==> src/rtl/vending_machine_pkg.sv <==
// Shared types and constants for the vending-machine controller.
// Optional feature macro: VENDING_MACHINE_CANCEL_EN (enables the cancel input).
package vending_machine_pkg;

  localparam int ITEM_W    = 2;
  localparam int ITEM_OH_W = 4;
  localparam int MONEY_W   = 8;

  typedef enum logic [2:0] {
    ST_IDLE     = 3'b000,
    ST_RECEIVE  = 3'b010,
    ST_DISPENSE = 3'b011,
    ST_REFUND   = 3'b100
  } state_e;

  localparam logic [2:0] COIN_5  = 3'b001;
  localparam logic [2:0] COIN_10 = 3'b010;
  localparam logic [2:0] COIN_20 = 3'b100;

  localparam logic [MONEY_W-1:0] PRICE [ITEM_OH_W] = '{8'd3, 8'd12, 8'd20, 8'd45};

  function automatic logic [MONEY_W-1:0] coin_value(input logic [2:0] code);
    logic [MONEY_W-1:0] val_s;
    case (code)
      COIN_5:  val_s = 8'd5;
      COIN_10: val_s = 8'd10;
      COIN_20: val_s = 8'd20;
      default: val_s = 8'd0;
    endcase
    return val_s;
  endfunction

  function automatic logic [MONEY_W-1:0] price_of(input logic [ITEM_W-1:0] item);
    return PRICE[item];
  endfunction

  function automatic logic [ITEM_OH_W-1:0] item_onehot(input logic [ITEM_W-1:0] item);
    return 4'b0001 << item;
  endfunction

endpackage

==> src/rtl/vending_machine_fsm.sv <==
// Transaction FSM: state register, saturating credit accumulator and item latch.
// Exposes the decision for the coming edge so the top can register the result outputs.
module vending_machine_fsm
  import vending_machine_pkg::*;
#(
  parameter int MAX_MONEY = 60
) (
  input  logic               clk,
  input  logic               reset_n,
  input  logic               start,
  input  logic               done_money,
  input  logic               cancel,
  input  logic               continue_buy,
  input  logic [ITEM_W-1:0]  item_in,
  input  logic [2:0]         money,
  output logic               dispense_next,
  output logic               refund_next,
  output logic [MONEY_W-1:0] change_next,
  output logic [ITEM_W-1:0]  item
);

  localparam logic [MONEY_W:0] MAX_MONEY_C = 9'(MAX_MONEY);

  state_e               state_r;
  logic [MONEY_W-1:0]   credit_r;
  logic [ITEM_W-1:0]    item_r;
  logic [MONEY_W:0]     sum_s;
  logic [MONEY_W-1:0]   credit_next_s;
  logic [MONEY_W-1:0]   price_s;
  logic                 cancel_s;
  logic                 end_trans_s;

`ifdef VENDING_MACHINE_CANCEL_EN
  assign cancel_s = cancel;
`else
  logic unused_cancel_s;
  assign unused_cancel_s = cancel;
  assign cancel_s        = 1'b0;
`endif

  assign end_trans_s = (state_r == ST_DISPENSE) || (state_r == ST_REFUND);
  assign item        = item_r;
  assign price_s     = price_of(item_r);

  // Saturating credit update; the 9-bit sum cannot wrap before the clamp.
  always_comb begin
    sum_s = {1'b0, credit_r} + {1'b0, coin_value(money)};
    if (sum_s > MAX_MONEY_C) begin
      credit_next_s = MAX_MONEY_C[MONEY_W-1:0];
    end else begin
      credit_next_s = sum_s[MONEY_W-1:0];
    end
  end

  // Purchase decision taken in RECEIVE; cancel outranks done_money.
  always_comb begin
    dispense_next = 1'b0;
    refund_next   = 1'b0;
    change_next   = 8'd0;
    if (state_r == ST_RECEIVE) begin
      if (cancel_s) begin
        refund_next = 1'b1;
        change_next = credit_next_s;
      end else if (done_money && (credit_next_s >= price_s)) begin
        dispense_next = 1'b1;
        change_next   = credit_next_s - price_s;
      end else if (done_money) begin
        refund_next = 1'b1;
        change_next = credit_next_s;
      end else begin
        change_next = 8'd0;
      end
    end else begin
      change_next = 8'd0;
    end
  end

  // State, credit and item latch.
  always_ff @(posedge clk or negedge reset_n) begin
    if (!reset_n) begin
      state_r  <= ST_IDLE;
      credit_r <= 8'd0;
      item_r   <= 2'd0;
    end else if (end_trans_s) begin
      credit_r <= 8'd0;
      if (continue_buy) begin
        item_r  <= item_in;
        state_r <= ST_RECEIVE;
      end else begin
        state_r <= ST_IDLE;
      end
    end else begin
      case (state_r)
        ST_IDLE: begin
          if (start) begin
            item_r   <= item_in;
            credit_r <= 8'd0;
            state_r  <= ST_RECEIVE;
          end else begin
            state_r <= ST_IDLE;
          end
        end
        ST_RECEIVE: begin
          credit_r <= credit_next_s;
          if (refund_next) begin
            state_r <= ST_REFUND;
          end else if (dispense_next) begin
            state_r <= ST_DISPENSE;
          end else begin
            state_r <= ST_RECEIVE;
          end
        end
        default: begin
          credit_r <= 8'd0;
          state_r  <= ST_IDLE;
        end
      endcase
    end
  end

endmodule

==> src/rtl/vending_machine.sv <==
// Vending-machine controller top: FSM instance plus registered result outputs.
// Optional feature macro: VENDING_MACHINE_CANCEL_EN (enables the cancel input).
module vending_machine
  import vending_machine_pkg::*;
#(
  parameter int MAX_MONEY = 60
) (
  input  logic                 clk,
  input  logic                 reset_n,
  input  logic                 start,
  input  logic                 done_money,
  input  logic                 cancel,
  input  logic                 continue_buy,
  input  logic [ITEM_W-1:0]    item_in,
  input  logic [2:0]           money,
  output logic                 done,
  output logic [ITEM_OH_W-1:0] item_out,
  output logic [MONEY_W-1:0]   change
);

  logic               dispense_next_s;
  logic               refund_next_s;
  logic [MONEY_W-1:0] change_next_s;
  logic [ITEM_W-1:0]  item_s;

  vending_machine_fsm #(.MAX_MONEY(MAX_MONEY)) U1 (
    .clk          (clk),
    .reset_n      (reset_n),
    .start        (start),
    .done_money   (done_money),
    .cancel       (cancel),
    .continue_buy (continue_buy),
    .item_in      (item_in),
    .money        (money),
    .dispense_next(dispense_next_s),
    .refund_next  (refund_next_s),
    .change_next  (change_next_s),
    .item         (item_s)
  );

  // Result registers load on the same edge the FSM enters DISPENSE/REFUND.
  always_ff @(posedge clk or negedge reset_n) begin
    if (!reset_n) begin
      done     <= 1'b0;
      item_out <= 4'b0000;
      change   <= 8'd0;
    end else begin
      done     <= dispense_next_s;
      item_out <= dispense_next_s ? item_onehot(item_s) : 4'b0000;
      change   <= (dispense_next_s || refund_next_s) ? change_next_s : 8'd0;
    end
  end

endmodule

==> config.mk <==
export PLATFORM = asap7
export DESIGN_NAME = vending_machine
export DESIGN_NICKNAME = d
export VERILOG_FILES = /design/src/rtl/vending_machine_pkg.sv /design/src/rtl/vending_machine_fsm.sv /design/src/rtl/vending_machine.sv
export SDC_FILE = /design/constraint.sdc
export NUM_CORES = 1
export LEC_CHECK = 0
export BUFFER_PORTS_ARGS = -buffer_cell BUFx4_ASAP7_75t_R
export CORE_ASPECT_RATIO = 0.9
export CORE_MARGIN = 1
export CORE_UTILIZATION = 60
export CORNER = TC
export DETAILED_ROUTE_END_ITERATION = 16
export GPL_TIMING_DRIVEN = 0
export PLACE_DENSITY = 0.8
export SLEW_MARGIN = 10
export SYNTH_ARGS = -nofsm -noshare
export SYNTH_HDL_FRONTEND = slang
export SYNTH_SLANG_ARGS = --single-unit
==> constraint.sdc <==
# times in ps, capacitances in fF
create_clock -name clk -period 1810 [get_ports clk]
set_clock_uncertainty 5 [all_clocks]
set_input_delay 543 -clock clk [delete_from_list [all_inputs] [get_ports clk]]
set_output_delay 543 -clock clk [all_outputs]
set_load 10 [all_outputs]
[Yosys cells after proc, flatten, opt, wreduce, memory -nomap -nowiden]
Index checks and enable logic that the tools add are counted.
Cells by class
  add/sub/neg operators: 2
  muxes and demuxes: 28
  magnitude comparators: 3
  shift-type cells: 1
  bitwise gates (word level): 1
  reduce and logical (&&, ||, !) cells: 7
  eq/ne operators: 8
Operators with widths (count)
  two-way mux 8 bit: 9
  binary-select mux 8 bit (select 2 bit): 1
  case mux 8 bit (2 select lines): 1
  case mux 5 bit (3 select lines): 1
  two-way mux 2 bit: 6
  adder 8 x 5 -> 9 bit: 1
  == test 3 x 2 -> 1 bit, second input constant: 3
  > comparator 9 x 6 -> 1 bit, second input constant: 1
  >= comparator 8 bit: 1
  subtractor 8 bit: 1
  == test 3 bit, second input constant: 2
  two-way mux 1 bit: 6
  two-way mux 3 bit: 2
  case mux 3 bit (2 select lines): 1
  two-way mux 4 bit: 1
  nonzero test 2 bit: 2
  left shift 1 x 2 -> 4 bit, first input constant: 1
  == test 3 x 1 -> 1 bit, second input constant: 1
  >= comparator 3 bit, second input constant: 1
  zero test 3 bit: 1
  inequality test 3 x 2 -> 1 bit, second input constant: 1
  NOT 2 -> 3 bit: 1
  AND reduction 3 bit: 1
  logical OR 1 bit: 2
  2 further kinds: 2
Word-level totals
  bits in registers: 26
  logic and storage cells: 56
  output and inout port bits: 13

[Depth between registers and ports, before layout]
Gate-level depths: netlist (run 1).
  word-level depth: 13
  depth in mapped cells: 17
  gate-level depth less buffers: 17

[By module]
Synthesis (run 1) repeated with hierarchy kept, for this count alone.
Second synthesis, totals
  cell total of the unflattened synthesis: 205
  area total of the unflattened synthesis: 26.944 µm²
Modules (own cells, without submodules)
  vending_machine_fsm: area each 19.770 µm², cells each 163, instances 1, seq. area each 4.170 µm²
  vending_machine: area each 7.173 µm², cells each 42, instances 1, seq. area each 4.928 µm²

[Worst setup path after synthesis (run 1)]
No wires, ideal clock.
  path type: input to register
  start point: in money[2]
  end point: reg change[4]
  arrival time: 1041.2 ps
  path slack: 740.8 ps
  cell stages on the path: 17
  buffers on the path: 1
  required time: 1782.0 ps
  setup time: 23.0 ps
  cells stage by stage: BUFx6f OR3x1 INVx2 FAx1 OR2x2 OA211x2 OA33x2 OR2x2 AOI221x1 OR2x2 OA21x2 FAx1 OA211x2 AO221x1 XNOR2x2 OR3x1 AOI21x1
On the way
  word-level cells in the longest chain between the ends: 11
  elaborated cells between the ends (all ways): 19
Ends and longest elaborated chain
  start: declaration: line vending_machine.sv:15  | input logic [2:0] money,
  == test 3 bit, or another cell as far along: line vending_machine_pkg.sv:24  | case (code)
  case mux 5 bit (3 select lines) (*): line vending_machine_pkg.sv:24
  adder 8 x 5 -> 9 bit (*): line vending_machine_fsm.sv:47  | sum_s = {1'b0, credit_r} + {1'b0, coin_value(money)};
  > comparator 9 x 6 -> 1 bit: line vending_machine_fsm.sv:48  | if (sum_s > MAX_MONEY_C) begin
  two-way mux 8 bit (*): line vending_machine_fsm.sv:48
  >= comparator 8 bit: line vending_machine_fsm.sv:64  | end else if (done_money && (credit_next_s >= price_s)) begin
  logical AND 1 bit: line vending_machine_fsm.sv:64
  two-way mux 1 bit: line vending_machine_fsm.sv:64
  two-way mux 1 bit: line vending_machine_fsm.sv:60  | if (state_r == ST_RECEIVE) begin
  logical OR 1 bit: line vending_machine.sv:50  | change <= (dispense_next_s || refund_next_s) ? change_next_s : 8'd0;
  two-way mux 8 bit (*): line vending_machine.sv:50
  end signal: assignment: line vending_machine.sv:50
  end: declaration: line vending_machine.sv:18  | output logic [MONEY_W-1:0] change
Mark *: on every way between the ends. The rest lies on a longest branch, timed or not.
A chain may end at the register's enable or synchronous reset.

[Worst setup path after layout (run 1)]
  start point: in money[1]
  end point: reg change[4]
Same word-level chain as after synthesis.

==> metrics.txt, run 1 <==
row count=22; Post-CTS Setup Bufs=0; Critical Path RT=1836 ps; PwrDens=3996 nW/µm²; CTS tree=done; Total GRT Usage=8.002%; fraction of layout cells with a size suffix above 1=37.92%; Die Wd=8.948 µm; setup_tns=0 ps; Clock Path Buffers=2; Crit Path Class=primary input to flop; synth unique cells=38; peak supply drop=1.581 mV; M4 WL=49 µm; Power Total=0.1224 mW; Clk pwr share=6.8%; DR vias=1921; CP Data Arrival Time=1107 ps; Max-Cap Viols=0; P_int=0.06428 mW; reg2reg path depth=15; IO buf count=19; power share of the combinational group=75.4%; ys flop type=DFFASRHQNx1; I/O pins=24; M2 WL=162 µm; uppermost layer routed=M5; drt drc=0; Async S/R FF share, synth=100.0%; DRT iter0 DRCs=37; fmax=924.5 MHz; CTS Sinks=21; post_cts resized=0; most frequent cells in the layout=INVx1, DFFASRHQNx1, TIEHIx1; commonest non-fill, non-tap cell in the layout=INVx1; GRT overflow=0; Tcrit/Tclk final=59.76%; Via density=6.764; Reg power frac=17.9%; GP Congestion=0.5212; P&R area growth vs syn=17.51%; Post-DRT Antenna Nets=0; cts hold-fix bufs=0; RSZ-0062 raised after global routing=false; Worst-path clk slew=36 ps; worst-margin pin slew=84.70 ps; startpoint types=primary input; Final Critical Period=1082 ps; Slew headroom=73.53%; total CTS buffers=3; P_sw=0.05812 mW; synth warn=1; Worst-Skew Late Latency=48 ps; core box area=41.06 µm²; outcome=completed; Worst path slowest cell=OA211x2; first-pass GRT wire length=763 µm; Yosys reg bits=21; Syn Inst Count=196; worst stage delay on the critical path=56 ps; Pins Over Slew Limit=0; iteration count of the initial detailed-routing pass=4; number of global-route vias before repair=1767; CTS root buf=BUFx2; WHS Path Cells=1; crit-path most repeated cell=OR2x2; wire per inst=1.595 µm; Cell Area, Synth=26.07 µm²; crit path cell chain=BUFx4, INVx2, OR3x1, INVx2, FAx1, OR2x2, OA211x2, OA33x2, OR2x2, AOI221x1, OR2x2, OA21x2, FAx1, OA211x2, AO221x1, XNOR2x2, OR3x1, AOI21x1; Leak Pwr=22.45 nW; largest net degree at the start of global routing=22; Setup violations, final=0; Setup crit end kind=flop; final wirelength=453 µm; WL M3=227 µm; sequential area share after synthesis=30.54%; H-tree Lvls=1; switch share=47.48%; die area=73.85 µm²; starting density of the core=63.49%; Synth Area per Inst=0.1330 µm²; crit path max fanout=7; DPL Wire Length=371.1 µm; Ant. Diodes=0; Die Height=8.253 µm; final hold viol count=0; Hold Crit Class=flop to flop; final net count=254
## cell usage after synthesis, types with 5 or more instances
library cell,instances,share of area (%)
AO21x1,13,4.4
NOR2x1,10,3.4
OR3x1,6,2.0
INVx1,24,4.0
BUFx2,7,2.0
AND2x2,5,1.7
OR4x1,8,3.1
NAND2x1,7,2.3
AND3x1,10,3.4
XNOR2x2,11,6.8
DFFASRHQNx1,21,31
OAI22x1,6,3.4
OR2x2,8,2.7
OA21x2,12,4.7
## final cells by class
type	instances	area (µm²)
timing repair buffer	19	1.939
tie	23	1.006
tap	44	1.283
clock buffer	4	0.4228
sequential	21	7.961
multi-input combinational	135	15.73
buffer	12	1.123
inverter	26	1.166
fill	221	10.42
## power by group through the flow
stage / sequential [mW] / clock (mW) / combinational, mW
detailed placement: 0.0224 / 0 / 0.0917
global route: 0.0223 / 0.00889 / 0.0957
floorplan: 0.0218 / 0 / 0.0811
CTS: 0.0219 / 0.00852 / 0.0920
global placement: 0.0222 / 0 / 0.0903
finish: 0.0219 / 0.00827 / 0.0923
## worst max-delay path: cells and delay by family
| kind | cells | cell delay, ps |
|---|---|---|
| XOR/XNOR | 1 | 28 |
| AO/OA/AOI/OAI | 7 | 236 |
| adder cells (fa/ha/maj) | 2 | 66 |
| AND/OR/NAND/NOR | 5 | 171 |
| buffers and inverters | 3 | 59 |
## state kept, by name, summed over array words and instances (netlist names)
name         count
U1.item          2
U1.state_r       2
U1.credit_r      6
item_out         4
done             1
change           6
## cell families (layout without fill, tap and decap cells)
| group | after synthesis | in the layout | synth area share, % |
|---|---|---|---|
| AOI/OAI and AO/OA | 57 | 57 | 27.91 |
| and+or+nand+nor | 63 | 63 | 22.87 |
| other | 2 | 23 | 0.3356 |
| buffers and inverters | 38 | 61 | 8.781 |
| DFF | 21 | 21 | 30.54 |
| xor gates and xnor gates | 13 | 13 | 7.998 |
| adders and majority gates | 2 | 2 | 1.566 |
## through the flow
| step | area [µm²] | setup WS [ps] | hold WS (ps) | utilization (%) | instances |
|---|---|---|---|---|---|
| finish | 30.63 | 728.3 | 62.32 | 74.61 | 284 |
| global route | 30.63 | 716.1 | 64.68 | 74.61 | 284 |
| floorplan | 26.99 | 740.8 | 58.39 | - | 217 |
| global placement | 30.21 | 690.9 | 62.90 | 73.58 | 280 |
| detailed placement | 30.21 | 679.1 | 64.33 | 73.58 | 280 |
| CTS | 30.63 | 733.7 | 62.17 | 74.61 | 284 |
## metal layers
layer | global-route usage (%) | up-vias
M7 | 0 | -
M6 | 0 | 0
M5 | 2.478 | 0
M4 | 2.278 | 14
M3 | 16.13 | 112
M2 | 18.05 | 1052
M1 | - | 743
## worst paths after layout
check,slack (ps),from,endpoint
setup / recovery,728,money[1],change[4]$_DFF_PN0_
hold reg to reg,62,U1.credit_r[1]$_DFFE_PN0P_,U1.credit_r[1]$_DFFE_PN0P_
max in group asynchronous,1290,reset_n,U1.state_r[2]$_DFF_PN0_
min in group asynchronous,489,reset_n,change[0]$_DFF_PN0_
hold / removal,62,U1.credit_r[1]$_DFFE_PN0P_,U1.credit_r[1]$_DFFE_PN0P_
setup reg to reg,1213,U1.credit_r[1]$_DFFE_PN0P_,change[4]$_DFF_PN0_
Power figures use the tool's default switching activity.
==> run 2, diff against run 1 <==
CORE_UTILIZATION = 58   (was 60)
PLACE_DENSITY = 0.78   (was 0.8)
clock period = 1020 ps   (was 1810 ps; I/O delays follow)
==> run 2 against run 1 <==
- clock-buffer cell count fell by 1
- clock power rose by 40%
- flip-flop and latch count did not move
- global-route usage grew 0.50 points
- design area is 0.19% lower
- sequential share of layout area barely moved
- register-to-register slack got worse by 780 ps
- sequential power grew 77%
- largest cell class unchanged
- largest power group unchanged
==> metrics.txt, run 2 (synthesis gave the netlist of run 1 again) <==
outcome=completed (unchanged); Total GRT Usage=8.507% (was 8.002%); Ant. Diodes=0 (unchanged); P&R area growth vs syn=17.28% (was 17.51%); fin cells=286 (was 284); first-pass GRT wire length=821 µm (was 763 µm); Post-DRT Antenna Nets=0 (unchanged); Clock Path Buffers=2 (unchanged); GP Congestion=0.5027 (was 0.5212); GRT overflow=0 (unchanged); CTS root buf=BUFx2 (unchanged); biggest regs=U1.credit_r: 6 flops, change: 6 flops, item_out: 4 flops (unchanged); CTS tree=done (unchanged); placed cells=282 (was 280); Worst-Skew Late Latency=48 ps (about the same); Place WS=138.1 ps (was 679.1 ps); worst setup margin=187.3 ps (was 728.3 ps); fill count=244 (was 221); starting density of the core=59.80% (was 63.49%); Placed Area=30.27 µm² (was 30.21 µm²); Crit Path Class=primary input to flop (unchanged); largest net degree at the start of global routing=22 (unchanged); post_cts resized=0 (unchanged); crit path max fanout=7 (unchanged); Setup violations, final=0 (unchanged); Via density=7.031 (was 6.764); DPL Wire Length=395.6 µm (was 371.1 µm); iteration count of the initial detailed-routing pass=4 (unchanged); post-layout util=70.13% (was 74.61%); wire per inst=1.755 µm (was 1.595 µm); post-route cell area=30.57 µm² (was 30.63 µm²); final wirelength=502 µm (was 453 µm); Critical Path RT=1046 ps (was 1836 ps); DRT iter0 DRCs=50 (was 37); Max-Cap Viols=0 (unchanged); DR vias=2011 (was 1921); die area=75.78 µm² (was 73.85 µm²); core box area=43.59 µm² (was 41.06 µm²); H-tree Lvls=1 (unchanged); number of global-route vias before repair=1846 (was 1767); startpoint types=primary input (unchanged); crit path from=money[1] (unchanged); row count=23 (was 22); Die Wd=9.066 µm (was 8.948 µm); Hold Crit Class=flop to flop (unchanged); I/O pins=24 (unchanged); total CTS buffers=3 (unchanged); setup_tns=0 ps (unchanged); PwrDens=7048 nW/µm² (was 3996 nW/µm²); final hold viol count=0 (unchanged); worst-margin pin slew=77.17 ps (was 84.70 ps); Leak Pwr=22.24 nW (was 22.45 nW); fraction of layout cells with a size suffix above 1=37.92% (unchanged); cts hold-fix bufs=0 (unchanged); Power Total=0.2155 mW (was 0.1224 mW); CTS Sinks=21 (unchanged); Tcrit/Tclk final=81.64%; Die Height=8.359 µm (was 8.253 µm); peak supply drop=2.210 mV (was 1.581 mV); Post-CTS Setup Bufs=0 (unchanged); RSZ-0062 raised after global routing=false (unchanged); Final Critical Period=832.7 ps; commonest non-fill, non-tap cell in the layout=INVx1 (unchanged); Worst-path clk slew=39 ps (was 36 ps); fmax=1201 MHz; Setup crit end kind=flop (unchanged); final net count=254 (unchanged); Worst R2R Start=U1.credit_r[1]$_DFFE_PN0P_ (unchanged); IO buf count=19 (unchanged); Pins Over Slew Limit=0 (unchanged); Hold Crit Start=U1.credit_r[1]$_DFFE_PN0P_ (unchanged); CP Data Arrival Time=859 ps (was 1107 ps); most frequent cells in the layout=INVx1, DFFASRHQNx1, TIEHIx1 (unchanged); Fin Hold WS=61.28 ps (was 62.32 ps); drt drc=0 (unchanged); Slew headroom=75.89% (was 73.53%)
==> run 2: cell type report <==
type / count / area, µm² / share of cell area (%)
Multi-Input combinational cell: 135 / 15.73 / 51.45
Sequential cell: 21 / 7.961 / 26.04
Timing Repair Buffer: 19 / 1.939 / 6.342
Tap cell: 46 / 1.341 / 4.387
Inverter: 26 / 1.166 / 3.815
Buffer: 12 / 1.123 / 3.672
Tie cell: 23 / 1.006 / 3.290
Clock buffer: 3 / 0.2187 / 0.7153
Clock inverter: 1 / 0.08748 / 0.2861
==> run 2: critical path: stages <==
cell	delay, ps
BUFx4	25
INVx2	15
OR3x1	39
INVx2	19
FAx1	31
OR2x2	33
OA211x2	40
OA33x2	40
OR2x2	33
AOI221x1	25
OR2x2	33
OA21x2	27
FAx1	32
OA211x2	54
AO221x1	33
XNOR2x2	27
OR3x1	31
AOI21x1	13
==> run 2: path summary, 6_finish.rpt <==
| path | cells past startpoint | slack, ps | to |
|---|---|---|---|
| worst max-delay path | 18 | 187 | change[4]$_DFF_PN0_ |
| worst min-delay path | 1 | 61 | U1.credit_r[1]$_DFFE_PN0P_ |
| worst max register to register | 15 | 432 | change[4]$_DFF_PN0_ |
| worst min register to register | 1 | 61 | U1.credit_r[1]$_DFFE_PN0P_ |
| max in group asynchronous | 1 | 738 | U1.credit_r[2]$_DFFE_PN0P_ |
| min in group asynchronous | 1 | 250 | change[5]$_DFF_PN0_ |
==> run 2: routing by layer <==
metal / track usage (%) / wire (µm) / vias up
M2: 20.52 / 175 / 1106
M5: 1.747 / 14 / 0
M7: 0 / 0 / -
M3: 17.48 / 256 / 142
M1: - / - / 743
M6: 0 / 0 / 0
M4: 1.570 / 55 / 20
==> run 2: power breakdown <==
part	switching [mW]	total, mW	internal (mW)
Sequential	0.00738	0.0388	0.0315
Clock	0.00809	0.0116	0.00354
Combinational	0.0896	0.165	0.0754
==> run 3, diff against run 2 <==
CORE_UTILIZATION = 53   (was 58)
PLACE_DENSITY = 0.75   (was 0.78)
clock period = 696 ps   (was 1020 ps; I/O delays follow)
==> run 3 against run 2 <==
- flip-flop and latch count is the same
- die area grew 7.2%
- clock-buffer cell count grew 1
- critical path type unchanged
- critical endpoint unchanged
- highest routed layer unchanged
==> metrics.txt, run 3 (synthesis gave the netlist of run 1 again) <==
outcome=completed (unchanged); P&R area growth vs syn=22.71% (was 17.28%); register area=7.961 µm² (unchanged); R2R setup slack=134 ps (was 432 ps); iteration count of the initial detailed-routing pass=3 (was 4); biggest regs=U1.credit_r: 6 flops, change: 6 flops, item_out: 4 flops (unchanged); FF-to-FF End=change[4]$_DFF_PN0_ (unchanged); final wirelength=473 µm (was 502 µm); Clock Path Buffers=2 (unchanged); DRT iter0 DRCs=52 (was 50); Setup crit end kind=flop (unchanged); startpoint types=primary input (unchanged); largest net degree at the start of global routing=22 (unchanged); Die Height=8.653 µm (was 8.359 µm); Worst Hold End=U1.credit_r[1]$_DFFE_PN0P_ (unchanged); Hold Crit Class=flop to flop (unchanged); commonest non-fill, non-tap cell in the layout=INVx1 (unchanged); Crit Path Class=primary input to flop (unchanged); fill count=263 (was 244); Critical Path RT=722 ps (was 1046 ps); Place WS=-91.53 ps (was 138.1 ps); drt drc=0 (unchanged); Final Critical Period=681.4 ps; GRT overflow=0 (unchanged); placed cells=284 (was 282); DR vias=1981 (was 2011); row count=24 (was 23); crit path buf inv count=2 (was 3); core box area=47.59 µm² (was 43.59 µm²); Fin Hold WS=62.22 ps (was 61.28 ps); Worst-Skew Late Latency=49 ps (was 48 ps); Leak Pwr=24.51 nW (was 22.24 nW); Pins Over Slew Limit=0 (unchanged); Hold Crit Start=U1.credit_r[1]$_DFFE_PN0P_ (unchanged); crit path max fanout=8 (was 7); I/O pins=24 (unchanged); CTS root buf=BUFx2 (unchanged); CP Data Arrival Time=707 ps (was 859 ps); final hold viol count=0 (unchanged); first-pass GRT wire length=799 µm (was 821 µm); starting density of the core=54.78% (was 59.80%); final net count=264 (was 254); PwrDens=9961 nW/µm² (was 7048 nW/µm²); CTS Sinks=21 (unchanged); Max-Cap Viols=0 (unchanged); total CTS buffers=3 (unchanged); Ant. Diodes=0 (unchanged); Worst path slowest cell=OA211x2 (unchanged); worst stage delay on the critical path=44 ps (was 54 ps); fmax=1468 MHz; die area=81.27 µm² (was 75.78 µm²); Power Total=0.3186 mW (was 0.2155 mW); Tcrit/Tclk final=97.90%; Via density=6.648 (was 7.031); Total GRT Usage=7.521% (was 8.507%); worst-margin pin slew=70.47 ps (was 77.17 ps); most frequent cells in the layout=INVx1, DFFASRHQNx1, TIEHIx1 (unchanged); setup_tns=0 ps (unchanged); H-tree Lvls=1 (unchanged); fin cells=298 (was 286); peak supply drop=2.952 mV (was 2.210 mV); crit path cell chain=BUFx12f, INVx4, OR3x1, NOR2x1, FAx1, OR2x2, OA211x2, OA33x2, OR2x6, AOI221x1, OR2x2, OA21x2, FAx1, OA211x2, AO221x1, XNOR2x2, OR3x1, AOI21x1 (was BUFx4, INVx2, OR3x1, INVx2, FAx1, OR2x2, OA211x2, OA33x2, OR2x2, AOI221x1, OR2x2, OA21x2, FAx1, OA211x2, AO221x1, XNOR2x2, OR3x1, AOI21x1); delay-heaviest family, CP=compound AO/OA/AOI/OAI gates (unchanged); post-route cell area=31.99 µm² (was 30.57 µm²); worst setup margin=14.64 ps (was 187.3 ps); fraction of layout cells with a size suffix above 1=40.80% (was 37.92%); Slew headroom=77.98% (was 75.89%); Post-DRT Antenna Nets=0 (unchanged); multi-input logic area=15.82 µm² (was 15.73 µm²); DPL Wire Length=367.7 µm (was 395.6 µm); Die Wd=9.392 µm (was 9.066 µm); Setup violations, final=0 (unchanged); Worst R2R Start=U1.credit_r[0]$_DFFE_PN0P_ (was U1.credit_r[1]$_DFFE_PN0P_); GP Congestion=0.4959 (was 0.5027); number of global-route vias before repair=1794 (was 1846); IO buf count=19 (unchanged); Worst-path clk slew=35 ps (was 39 ps); reg2reg path depth=15 (unchanged); wire per inst=1.587 µm (was 1.755 µm); CTS tree=done (unchanged); Placed Area=30.53 µm² (was 30.27 µm²); WHS Path Cells=1 (unchanged); post-layout util=67.22% (was 70.13%)
## run 3: repair_timing
item / 4_1_cts / 5_1_grt
pin swaps: 8 / 12
resized for setup: 3 / 7
hold buffers: 0 / 0
setup buffers: 5 / 6
setup endpoints to repair: 1 / 2
## run 3: layer usage
| layer | vias up | track usage (%) | wire length, µm |
|---|---|---|---|
| M2 | 1088 | 18.26 | 185 |
| M7 | - | 0 | 0 |
| M5 | 0 | 2.029 | 11 |
| M1 | 763 | - | - |
| M3 | 116 | 13.92 | 223 |
| M4 | 14 | 2.588 | 52 |
| M6 | 0 | 0 | 0 |
## run 3: report_power, final
group / internal [mW] / switching [mW] / leakage (nW) / total (mW)
Combinational: 0.114 / 0.130 / 21.1 / 0.245
Sequential: 0.0462 / 0.0108 / 3.18 / 0.0570
Clock: 0.00588 / 0.0110 / 0.273 / 0.0169
## run 3: layout make-up
class,instances,area share [%]
clock buffers,4,0.9116
multi-input cells,135,49.45
inverters,26,3.874
tie cells,23,3.145
plain buffers,11,3.646
well taps,48,4.376
flip-flops and latches,21,24.89
repair buffers,30,9.708
## run 3: how the worst max path moves through the flow
| stage | start | to | slack, ps | cells past startpoint |
|---|---|---|---|---|
| after floorplan | money[2] | change[4]$_DFF_PN0_ | -34 | 17 |
| after global placement | money[0] | change[4]$_DFF_PN0_ | -88 | 18 |
| after detailed placement | money[0] | change[4]$_DFF_PN0_ | -92 | 18 |
| after CTS | money[1] | change[4]$_DFF_PN0_ | 2 | 18 |
| after global routing | money[0] | change[4]$_DFF_PN0_ | -0.7 | 18 |
| final | money[0] | change[4]$_DFF_PN0_ | 15 | 18 |
